## config.mk

```make
export PLATFORM = ihp-sg13g2
export DESIGN_NAME = mat2x2_alu_seq_flat
export DESIGN_NICKNAME = d
export VERILOG_FILES = /design/src/rtl/mat2x2_alu_seq_if.sv /design/src/rtl/mat2x2_alu_seq.sv /design/src/flat_wrapper.sv
export SDC_FILE = /design/constraint.sdc
export NUM_CORES = 1
export LEC_CHECK = 0
export ABC_AREA = 1
export BUFFER_PORTS_ARGS = -buffer_cell sg13g2_buf_2
export CAP_MARGIN = 20
export CORE_AREA = 18 18 272 275
export CTS_CLUSTER_DIAMETER = 40
export CTS_CLUSTER_SIZE = 7
export DETAILED_ROUTE_END_ITERATION = 10
export DIE_AREA = 0 0 290 293
export PLACE_DENSITY = 0.63
export SYNTH_ARGS = -nofsm -noshare
export SYNTH_HDL_FRONTEND = slang
export SYNTH_SLANG_ARGS = --single-unit
```

## constraint.sdc

```tcl
create_clock -name clk -period 10.2 [get_ports clk]
set_input_delay 0.51 -clock clk [delete_from_list [all_inputs] [get_ports clk]]
set_output_delay 0.51 -clock clk [all_outputs]
set_load 0.01 [all_outputs]
```

## src/rtl/mat2x2_alu_seq_if.sv

```systemverilog
// Handshake bundle for mat2x2_alu_seq: operand/op request channel and
// 2x2 result channel. Parameter W is the operand element width; result
// elements are 2W+1 bits.
interface mat2x2_alu_seq_if #(
  parameter int W = 8
);
  logic           in_valid;
  logic           in_ready;
  logic [2:0]     op;
  logic [W-1:0]   a00, a01, a10, a11;
  logic [W-1:0]   b00, b01, b10, b11;
  logic           out_valid;
  logic           out_ready;
  logic [2*W:0]   y00, y01, y10, y11;
  logic           err;

  modport master (
    output in_valid, op, a00, a01, a10, a11, b00, b01, b10, b11, out_ready,
    input  in_ready, out_valid, y00, y01, y10, y11, err
  );

  modport slave (
    input  in_valid, op, a00, a01, a10, a11, b00, b01, b10, b11, out_ready,
    output in_ready, out_valid, y00, y01, y10, y11, err
  );
endinterface

```

## src/rtl/mat2x2_alu_seq.sv

```systemverilog
// Sequential 2x2 matrix ALU: ADD, SUB, matrix product (MUL) and
// element-wise product (HAD) on W-bit elements, 2W+1-bit results.
// A single multiplier is time-shared across the HAD/MUL steps.
// Optional feature: define MAT_ALU_TRANSPOSE_EN to enable op 100 (TRN,
// transpose of A); otherwise op 100 is reported as illegal.
module mat2x2_alu_seq #(
  parameter int W      = 8,
  parameter bit SIGNED = 1'b0
) (
  input logic           clk,
  input logic           rst_n,
  mat2x2_alu_seq_if.slave bus
);

  localparam int YW = 2 * W + 1;

  typedef enum logic [1:0] {
    S_IDLE,
    S_CALC,
    S_DONE
  } state_t;

  typedef enum logic [2:0] {
    OP_ADD = 3'b000,
    OP_SUB = 3'b001,
    OP_MUL = 3'b010,
    OP_HAD = 3'b011,
    OP_TRN = 3'b100
  } op_t;

  state_t          state;
  logic [2:0]      cnt;
  logic [2:0]      op_r;
  logic [W-1:0]    a_r [4];
  logic [W-1:0]    b_r [4];
  logic [YW-1:0]   y_r [4];
  logic            ov_r;
  logic            err_r;

  logic [1:0]      ai, bi, tgt;
  logic [YW-1:0]   ma, mb, prod;
  logic            last;

  // Zero- or sign-extend an element to result width.
  function automatic logic [YW-1:0] ext(input logic [W-1:0] v);
    return {{(W + 1){v[W-1] & SIGNED}}, v};
  endfunction

  // Operand selection for the shared multiplier and step bookkeeping.
  // Arrays are indexed 2*row+col. For MUL, step cnt = {i, k, j} picks
  // a[i][j] * b[j][k] and accumulates into y[i][k].
  always_comb begin
    ai   = cnt[1:0];
    bi   = cnt[1:0];
    tgt  = cnt[1:0];
    last = 1'b1;
    if (op_r == OP_MUL) begin
      ai   = {cnt[2], cnt[0]};
      bi   = {cnt[0], cnt[1]};
      tgt  = cnt[2:1];
      last = (cnt == 3'd7);
    end else if (op_r == OP_HAD) begin
      last = (cnt == 3'd3);
    end
    // Low 2W+1 bits of the product are exact for both signednesses,
    // since every legal result fits in 2W+1 bits.
    ma   = ext(a_r[ai]);
    mb   = ext(b_r[bi]);
    prod = ma * mb;
  end

  // Control FSM, operand latches and result accumulators.
  always_ff @(posedge clk) begin
    if (!rst_n) begin
      state <= S_IDLE;
      cnt   <= '0;
      op_r  <= '0;
      ov_r  <= 1'b0;
      err_r <= 1'b0;
      a_r   <= '{default: '0};
      b_r   <= '{default: '0};
      y_r   <= '{default: '0};
    end else begin
      case (state)
        S_IDLE: begin
          if (bus.in_valid) begin
            op_r   <= bus.op;
            a_r[0] <= bus.a00;
            a_r[1] <= bus.a01;
            a_r[2] <= bus.a10;
            a_r[3] <= bus.a11;
            b_r[0] <= bus.b00;
            b_r[1] <= bus.b01;
            b_r[2] <= bus.b10;
            b_r[3] <= bus.b11;
            y_r    <= '{default: '0};
            cnt    <= '0;
            state  <= S_CALC;
          end
        end
        S_CALC: begin
          case (op_r)
            OP_ADD: begin
              y_r[0] <= ext(a_r[0]) + ext(b_r[0]);
              y_r[1] <= ext(a_r[1]) + ext(b_r[1]);
              y_r[2] <= ext(a_r[2]) + ext(b_r[2]);
              y_r[3] <= ext(a_r[3]) + ext(b_r[3]);
            end
            OP_SUB: begin
              y_r[0] <= ext(a_r[0]) - ext(b_r[0]);
              y_r[1] <= ext(a_r[1]) - ext(b_r[1]);
              y_r[2] <= ext(a_r[2]) - ext(b_r[2]);
              y_r[3] <= ext(a_r[3]) - ext(b_r[3]);
            end
            OP_MUL: y_r[tgt] <= y_r[tgt] + prod;
            OP_HAD: y_r[tgt] <= prod;
`ifdef MAT_ALU_TRANSPOSE_EN
            OP_TRN: begin
              y_r[0] <= ext(a_r[0]);
              y_r[1] <= ext(a_r[2]);
              y_r[2] <= ext(a_r[1]);
              y_r[3] <= ext(a_r[3]);
            end
`endif
            // Illegal op: results stay at the zeros loaded on accept.
            default: err_r <= 1'b1;
          endcase
          cnt <= cnt + 3'd1;
          if (last) begin
            state <= S_DONE;
            ov_r  <= 1'b1;
          end
        end
        S_DONE: begin
          if (bus.out_ready) begin
            ov_r  <= 1'b0;
            err_r <= 1'b0;
            state <= S_IDLE;
          end
        end
        default: state <= S_IDLE;
      endcase
    end
  end

  assign bus.in_ready  = (state == S_IDLE);
  assign bus.out_valid = ov_r;
  assign bus.err       = err_r;
  assign bus.y00       = y_r[0];
  assign bus.y01       = y_r[1];
  assign bus.y10       = y_r[2];
  assign bus.y11       = y_r[3];

endmodule
```

## src/flat_wrapper.sv

```systemverilog
// flat-port wrapper written by rule: the top's interface ports become plain ports
module mat2x2_alu_seq_flat 
#(
  parameter int W      = 8,
  parameter bit SIGNED = 1'b0
)
  (clk, rst_n, bus_in_valid, bus_op, bus_a00, bus_a01, bus_a10, bus_a11, bus_b00, bus_b01, bus_b10, bus_b11, bus_out_ready, bus_in_ready, bus_out_valid, bus_y00, bus_y01, bus_y10, bus_y11, bus_err);
  mat2x2_alu_seq_if #(.W(W)) bus_i ();
  input logic clk;
  input logic rst_n;
  input wire logic [$bits(bus_i.in_valid)-1:0] bus_in_valid;
  input wire logic [$bits(bus_i.op)-1:0] bus_op;
  input wire logic [$bits(bus_i.a00)-1:0] bus_a00;
  input wire logic [$bits(bus_i.a01)-1:0] bus_a01;
  input wire logic [$bits(bus_i.a10)-1:0] bus_a10;
  input wire logic [$bits(bus_i.a11)-1:0] bus_a11;
  input wire logic [$bits(bus_i.b00)-1:0] bus_b00;
  input wire logic [$bits(bus_i.b01)-1:0] bus_b01;
  input wire logic [$bits(bus_i.b10)-1:0] bus_b10;
  input wire logic [$bits(bus_i.b11)-1:0] bus_b11;
  input wire logic [$bits(bus_i.out_ready)-1:0] bus_out_ready;
  output wire logic [$bits(bus_i.in_ready)-1:0] bus_in_ready;
  output wire logic [$bits(bus_i.out_valid)-1:0] bus_out_valid;
  output wire logic [$bits(bus_i.y00)-1:0] bus_y00;
  output wire logic [$bits(bus_i.y01)-1:0] bus_y01;
  output wire logic [$bits(bus_i.y10)-1:0] bus_y10;
  output wire logic [$bits(bus_i.y11)-1:0] bus_y11;
  output wire logic [$bits(bus_i.err)-1:0] bus_err;
  assign bus_i.in_valid = bus_in_valid;
  assign bus_i.op = bus_op;
  assign bus_i.a00 = bus_a00;
  assign bus_i.a01 = bus_a01;
  assign bus_i.a10 = bus_a10;
  assign bus_i.a11 = bus_a11;
  assign bus_i.b00 = bus_b00;
  assign bus_i.b01 = bus_b01;
  assign bus_i.b10 = bus_b10;
  assign bus_i.b11 = bus_b11;
  assign bus_i.out_ready = bus_out_ready;
  assign bus_in_ready = bus_i.in_ready;
  assign bus_out_valid = bus_i.out_valid;
  assign bus_y00 = bus_i.y00;
  assign bus_y01 = bus_i.y01;
  assign bus_y10 = bus_i.y10;
  assign bus_y11 = bus_i.y11;
  assign bus_err = bus_i.err;
  mat2x2_alu_seq #(.W(W), .SIGNED(SIGNED)) u_core (.clk(clk), .rst_n(rst_n), .bus(bus_i));
endmodule
```

==> flow_metrics.py, run 1 <==
metrics = {
    "run_status": {
        "status": "finished, violations left",
        "violations": "max-fanout violations",
    },
    "critical_path": {
        "startpoint": "u_core.op_r[1]",
        "end_kind": "flop",
        "worst-setup-path-type": "flop to flop",
        "cp-start-kind": "flop",
        "reg2reg_from": "u_core.op_r[1]",
        "cpMostUsedCell": "nand2_2",
        "crit_path_end": "u_core.bus.y11[16]",
        "cp.depth": 46,
        "reg2reg_slack_ps": 5420,
        "max_stage_delay_ps": 300,
        "critPathMaxFanout": 8,
        "cp_top_family": "simple AND/OR/NAND/NOR gates",
        "r2r-end": "u_core.bus.y11[16]",
        "cp_num_buf_inv": 6,
        "critPathRequiredTime_ps": 10460,
        "cp_slowest_cell": "nand3_1",
        "r2r_cells": 46,
        "arrival_ps": 5040,
    },
    "floorplanning": {
        "initial_core_util_pct": 39.8,
        "n_tap_cell": 0,
        "dieArea_um2": 85000,
        "dieHeight_um": 293,
        "ios": 142,
        "die_w_um": 290,
        "rows": 67,
        "core-area_um2": 64200,
    },
    "timing": {
        "fmax_ghz": 0.209,
        "period_minus_slack_ps": 4780,
        "finalWorstSetupSlack_ps": 5420,
        "maxSlewViolCount": 0,
        "hold_violations": 0,
        "finClkSkew_ps": 16.9,
        "setup_viol": 0,
        "fin_tns_setup_ps": 0,
        "tightestPinTransition_ps": 726,
        "drv_fanout": 1,
        "rsz0062_at_grt": "no",
        "min_period_over_period_pct": 46.9,
        "slew_headroom_pct": 71.0,
        "fin_hold_ws_ps": 308,
    },
    "synth": {
        "synth_cells": 2259,
        "ys_types": 34,
        "avgSynthCellArea_um2": 11.3,
        "synth.ff_latch_count": 142,
        "yosysSeqAreaShare_pct": 27.2,
        "syn_area_um2": 25600,
        "synth_warnings": 1,
    },
    "clock_network": {
        "htree_levels": 5,
        "cts_setup_buffers": 0,
        "path_clk_slew_ps": 30,
        "clock_sinks": 142,
        "clockRootBuffer": "buf_8",
        "cts_tree": "done",
        "cts_resized": 0,
        "clock_path_buffers": 3,
        "numCtsBuffers": 49,
        "insertion_delay_ps": 390,
        "postCtsHoldBufs": 0,
    },
    "route": {
        "dr_wl_metal4_um": 5370,
        "wl_per_cell_um": 27.2,
        "metal3_length_um": 29600,
        "drc_errors": 0,
        "num_vias": 16000,
        "antenna_left": 0,
        "postRouteWirelength_um": 70200,
        "drtPass1Iterations": 5,
        "viasPerCell": 6.19,
        "dr.first_iter.drc_count": 1218,
        "maxUsedRoutingLayer": "Metal5",
        "wl_metal2_um": 35100,
    },
    "power_and_ir_drop": {
        "power_leakage_nw": 2300,
        "power_mw": 2.05,
        "power_density_nw_per_um2": 70.8,
        "vdd_drop_max_v": 0.00130,
    },
    "final_layout": {
        "syn_to_final_growth_pct": 13.0,
        "drive_gt1_share_pct": 12.4,
        "finalInstanceArea_um2": 28900,
        "fillCellCount": 4193,
        "fin_util_pct": 45.0,
        "nets": 2640,
        "diodes": 0,
        "layout.cells.non_filler": 2581,
    },
    "placement": {
        "place_hpwl_um": 58500,
        "dp_cells": 2518,
        "dp_slack_ps": 5540,
        "portBuffers": 141,
        "gp_congestion": 0.544,
        "place_area_um2": 27300,
    },
    "global_routing": {
        "first_global_vias": 14900,
        "grt-ovfl-total": 0,
        "grt_max_degree": 17,
        "grt_pass1_wl_um": 105000,
        "antenna_found_initial": 0,
        "grtUsageTotal_pct": 10.7,
    },
    "run": {
        "cap_violations": 0,
    },
    "worst_hold_path": {
        "min-delay-path-class": "flop to flop",
        "whs_path_depth": 2,
    },
}
-- per-layer routing --
| layer | vias to the layer above | GRT usage, % |
|---|---|---|
| Metal1 | 7955 | - |
| Metal2 | 7273 | 27.4 |
| Metal3 | 731 | 16.2 |
| Metal4 | 15 | 0.461 |
| Metal5 | - | 0 |
-- worst reg2reg max path: cells and delay by family, from the launching register on --
kind | cells | stage delay, ps
AO/OA/AOI/OAI | 2 | 100
buffers and inverters | 6 | 590
XOR/XNOR | 3 | 440
AND/OR/NAND/NOR | 35 | 3290
flip-flops | 1 | 230
-- state kept, by name, summed over array words and instances (netlist names) --
signal and count:
u_core.a_r 32, u_core.b_r 32, u_core.bus.err 1, u_core.bus.out_valid 1
u_core.bus.y00 17, u_core.bus.y01 17, u_core.bus.y10 17, u_core.bus.y11 17
u_core.cnt 3, u_core.op_r 3, u_core.state 2
-- cell usage in the layout (no fill, tap or decap), types with 13 or more instances in the layout --
cell type / instances
nand2_1: 527
o21ai_1: 246
buf_8: 33
nand2_2: 81
nand3b_1: 21
buf_2: 141
nand4_1: 24
buf_16: 16
a22oi_1: 32
nand3_1: 158
xnor2_1: 44
a21oi_2: 13
xor2_1: 60
nor2b_1: 18
nor2_1: 111
buf_1: 145
a21o_1: 40
nor2_2: 16
dfrbpq_1: 142
inv_1: 214
tiehi: 142
a21oi_1: 260
nand2b_1: 49
-- Yosys cell counts --
library cell / count / area (um^2)
nand2_1: 527 / 3820
a21oi_1: 260 / 2360
o21ai_1: 246 / 2230
inv_1: 200 / 1090
nand3_1: 158 / 1430
dfrbpq_1: 142 / 6960
nor2_1: 111 / 806
buf_1: 110 / 798
nand2_2: 81 / 882
xor2_1: 60 / 871
nand2b_1: 49 / 445
xnor2_1: 44 / 639
a21o_1: 40 / 508
a22oi_1: 32 / 347
buf_2: 28 / 254
nand4_1: 24 / 261
nand3b_1: 21 / 267
nor2b_1: 18 / 163
buf_4: 17 / 247
nor2_2: 16 / 174
a21oi_2: 13 / 189
buf_8: 13 / 307
and2_1: 12 / 109
inv_2: 9 / 65.3
and3_1: 5 / 63.5
a221oi_1: 4 / 58.1
inv_4: 4 / 43.5
nand2b_2: 4 / 58.1
or2_1: 4 / 36.3
nor2b_2: 2 / 25.4
nor3_1: 2 / 18.1
inv_8: 1 / 18.1
nor4_1: 1 / 10.9
tiehi: 1 / 7.26
-- area by class of cell --
class                   instances  area [um^2]  share of cell area [%]
multi-input cells            1734        15800                    54.6
flip-flops and latches        142         6960                    24.1
repair buffers                286         2330                    8.07
clock buffers                  49         1500                    5.21
inverters                     214         1220                    4.21
tie cells                     142         1030                    3.57
clock inverters                14         76.2                   0.264
-- logic make-up after synthesis --
| group | Yosys count | share of synthesized area [%] |
|---|---|---|
| AO/OA/AOI/OAI | 595 | 22.3 |
| XOR/XNOR | 104 | 5.91 |
| buffers and inverters | 382 | 11.0 |
| flip-flops | 142 | 27.2 |
| other | 1 | 0.0284 |
| AND/OR/NAND/NOR | 1035 | 33.6 |
-- report_power, final --
group	switching [mW]	internal, mW	total [mW]
registers	0.0313	0.797	0.829
clock network	0.218	0.470	0.689
logic	0.356	0.173	0.529
-- how the worst min path moves through the flow --
stage	slack (ps)	startpoint	to
4_1_cts	290	bus_b00[6]	u_core.b_r[30]
6_report	310	u_core.bus.out_valid	u_core.bus.out_valid
3_3_place_gp	300	u_core.cnt[2]	u_core.cnt[2]
5_1_grt	280	bus_a11[7]	u_core.a_r[7]
3_5_place_dp	310	u_core.bus.err	u_core.bus.err
2_1_floorplan	280	u_core.cnt[2]	u_core.cnt[2]
Power figures use the tool's default switching activity.
==> run 2, diff against run 1 <==
==> constraint.sdc (replaced) <==
create_clock -name clk -period 5 [get_ports clk]
set_input_delay 0.25 -clock clk [delete_from_list [all_inputs] [get_ports clk]]
set_output_delay 0.25 -clock clk [all_outputs]
set_load 0.01 [all_outputs]
==> run 2 against run 1 <==
Effect of this change:
- the flow still finishes with violations (max-fanout violations)
- highest routed layer unchanged
- register-to-register slack worse by 5000 ps
- die area stayed put
- total power is 100% higher
==> flow_metrics.py, run 2 (synthesis results as in run 1) <==
metrics = {
    "run_status": {
        "status": "finished, violations left",
        "violations": "max-fanout violations",
    },
    "route": {
        "postRouteWirelength_um": 70300,
        "dr.first_iter.drc_count": 1229,
        "drtPass1Iterations": 5,
        "drc_errors": 0,
        "num_vias": 16000,
        "dr_wl_metal4_um": 5950,
        "viasPerCell": 6.21,
        "antenna_left": 0,
        "wl_per_cell_um": 27.2,
        "metal3_length_um": 29800,
        "wl_metal2_um": 34500,
    },
    "worst_hold_path": {
        "min-delay-path-class": "input pin to flop",
        "min_from": "bus_b00[6]",
        "min_to": "u_core.b_r[30]",
        "whs_path_depth": 3,
    },
    "critical_path": {
        "critPathRequiredTime_ps": 5260,
        "cp_slowest_cell": "nand2_1",
        "reg2reg_slack_ps": 440,
        "worst-setup-path-type": "flop to flop",
        "cp-start-kind": "flop",
        "r2r-end": "u_core.bus.y00[16]",
        "reg2reg_from": "u_core.op_r[1]",
        "end_kind": "flop",
        "cpMostUsedCell": "nand2_2",
        "arrival_ps": 4810,
        "max_stage_delay_ps": 260,
        "r2r_cells": 43,
        "critPathMaxFanout": 8,
    },
    "placement": {
        "gp_congestion": 0.529,
        "portBuffers": 141,
        "place_hpwl_um": 58400,
        "dp_cells": 2519,
    },
    "final_layout": {
        "fin_util_pct": 45.0,
        "layout_common_cells": "nand2_1, a21oi_1, o21ai_1",
        "nets": 2641,
        "diodes": 0,
        "syn_to_final_growth_pct": 13.1,
        "layout.cells.non_filler": 2582,
        "fillCellCount": 4171,
        "mostFrequentLayoutCell": "nand2_1",
        "reg.largest.list": "u_core.a_r: 32 flops, u_core.b_r: 32 flops",
        "drive_gt1_share_pct": 12.5,
    },
    "power_and_ir_drop": {
        "power_mw": 4.17,
        "pwr-share-clk_pct": 33.6,
        "p_int_mw": 2.94,
        "p_sw_share_pct": 29.6,
        "power_leakage_nw": 2300,
        "comb_power_share_pct": 25.9,
        "seq_power_share_pct": 40.5,
        "power_density_nw_per_um2": 144,
        "vdd_drop_max_v": 0.00226,
        "p_switching_mw": 1.23,
    },
    "clock_network": {
        "clock_sinks": 142,
        "path_clk_slew_ps": 30,
        "clock_path_buffers": 3,
        "insertion_delay_ps": 390,
        "clockRootBuffer": "buf_8",
        "numCtsBuffers": 49,
        "cts_tree": "done",
        "postCtsHoldBufs": 0,
        "htree_levels": 5,
    },
    "run": {
        "cap_violations": 0,
    },
    "floorplanning": {
        "n_tap_cell": 0,
        "initial_core_util_pct": 39.8,
        "dieArea_um2": 85000,
        "die_w_um": 290,
        "ios": 142,
        "rows": 67,
        "core-area_um2": 64200,
        "dieHeight_um": 293,
    },
    "timing": {
        "fmax_ghz": 0.219,
        "drv_fanout": 1,
        "tightestPinTransition_ps": 820,
        "slew_headroom_pct": 67.3,
        "maxSlewViolCount": 0,
        "finClkSkew_ps": 10.4,
        "rsz0062_at_grt": "no",
        "period_minus_slack_ps": 4560,
        "fin_hold_ws_ps": 75.4,
        "setup_viol": 0,
        "min_period_over_period_pct": 91.1,
        "hold_violations": 0,
        "fin_tns_setup_ps": 0,
    },
    "global_routing": {
        "metal4_usage_pct": 1.08,
        "antenna_found_initial": 0,
        "grt_max_degree": 17,
        "grtUsagemetal2_pct": 27.0,
        "first_global_vias": 15100,
        "grt-ovfl-total": 0,
        "use_metal3_pct": 16.4,
        "gr-max-usage-layer": "Metal2",
        "grt_pass1_wl_um": 105000,
        "grtUsageTotal_pct": 10.8,
    },
}
run 2: cell types whose count changed in the layout (fill, tap and decap cells not counted), sizes merged:
cell / change
buf: +1
run 2: metrics by stage:
stage | setup WS [ps] | area [um^2]
after global placement | 629 | 27300
after detailed placement | 533 | 27300
final | 444 | 28900
after CTS | 518 | 28900
after global routing | 5.92 | 28900
after floorplan | 1400 | 26600
run 2: cell type report:
| class | count | area, um^2 | area share (%) |
|---|---|---|---|
| multi-input combinational | 1734 | 15800 | 54.6 |
| sequential | 142 | 6960 | 24.1 |
| timing repair buffer | 287 | 2340 | 8.10 |
| clock buffer | 49 | 1500 | 5.20 |
| inverter | 214 | 1220 | 4.21 |
| tie | 142 | 1030 | 3.57 |
| clock inverter | 14 | 76.2 | 0.264 |
run 2: routing by layer:
layer	up-vias	share of wire (%)
Metal3	693	42
Metal4	2	8.5
Metal2	7366	49
Metal1	7966	-
Metal5	-	0.0071
run 2: critical path, delay by kind of cell (launching register included):
family,cells,cell delay (ps)
AO/OA/AOI/OAI,2,100
flip-flops,1,240
XOR/XNOR,3,390
AND/OR/NAND/NOR,35,3390
buffers and inverters,3,300
run 2: how the worst max path moves through the flow:
stage,from,endpoint,slack (ps),cells after the start
3_5_place_dp,u_core.op_r[0],u_core.bus.y11[16],530,44
3_3_place_gp,u_core.op_r[1],u_core.bus.y10[16],630,45
4_1_cts,u_core.op_r[1],u_core.bus.y11[16],520,43
6_report,u_core.op_r[1],u_core.bus.y00[16],440,43
2_1_floorplan,u_core.op_r[1],u_core.bus.y00[16],1400,42
5_1_grt,u_core.op_r[1],u_core.bus.y01[16],6,45
run 2: what timing repair did:
item	in CTS	in global routing
setup buffers	0	0
endpoints found under the hold margin	0	0
endpoints found under the setup margin	0	4
resized for setup	0	1
run 2: power by group through the flow:
stage | clock, mW | sequential (mW) | combinational (mW)
CTS | 1.42 | 1.69 | 1.06
global placement | 0 | 1.70 | 1.04
global route | 1.48 | 1.70 | 1.20
floorplan | 0 | 1.66 | 0.815
detailed placement | 0 | 1.70 | 1.06
finish | 1.40 | 1.69 | 1.08
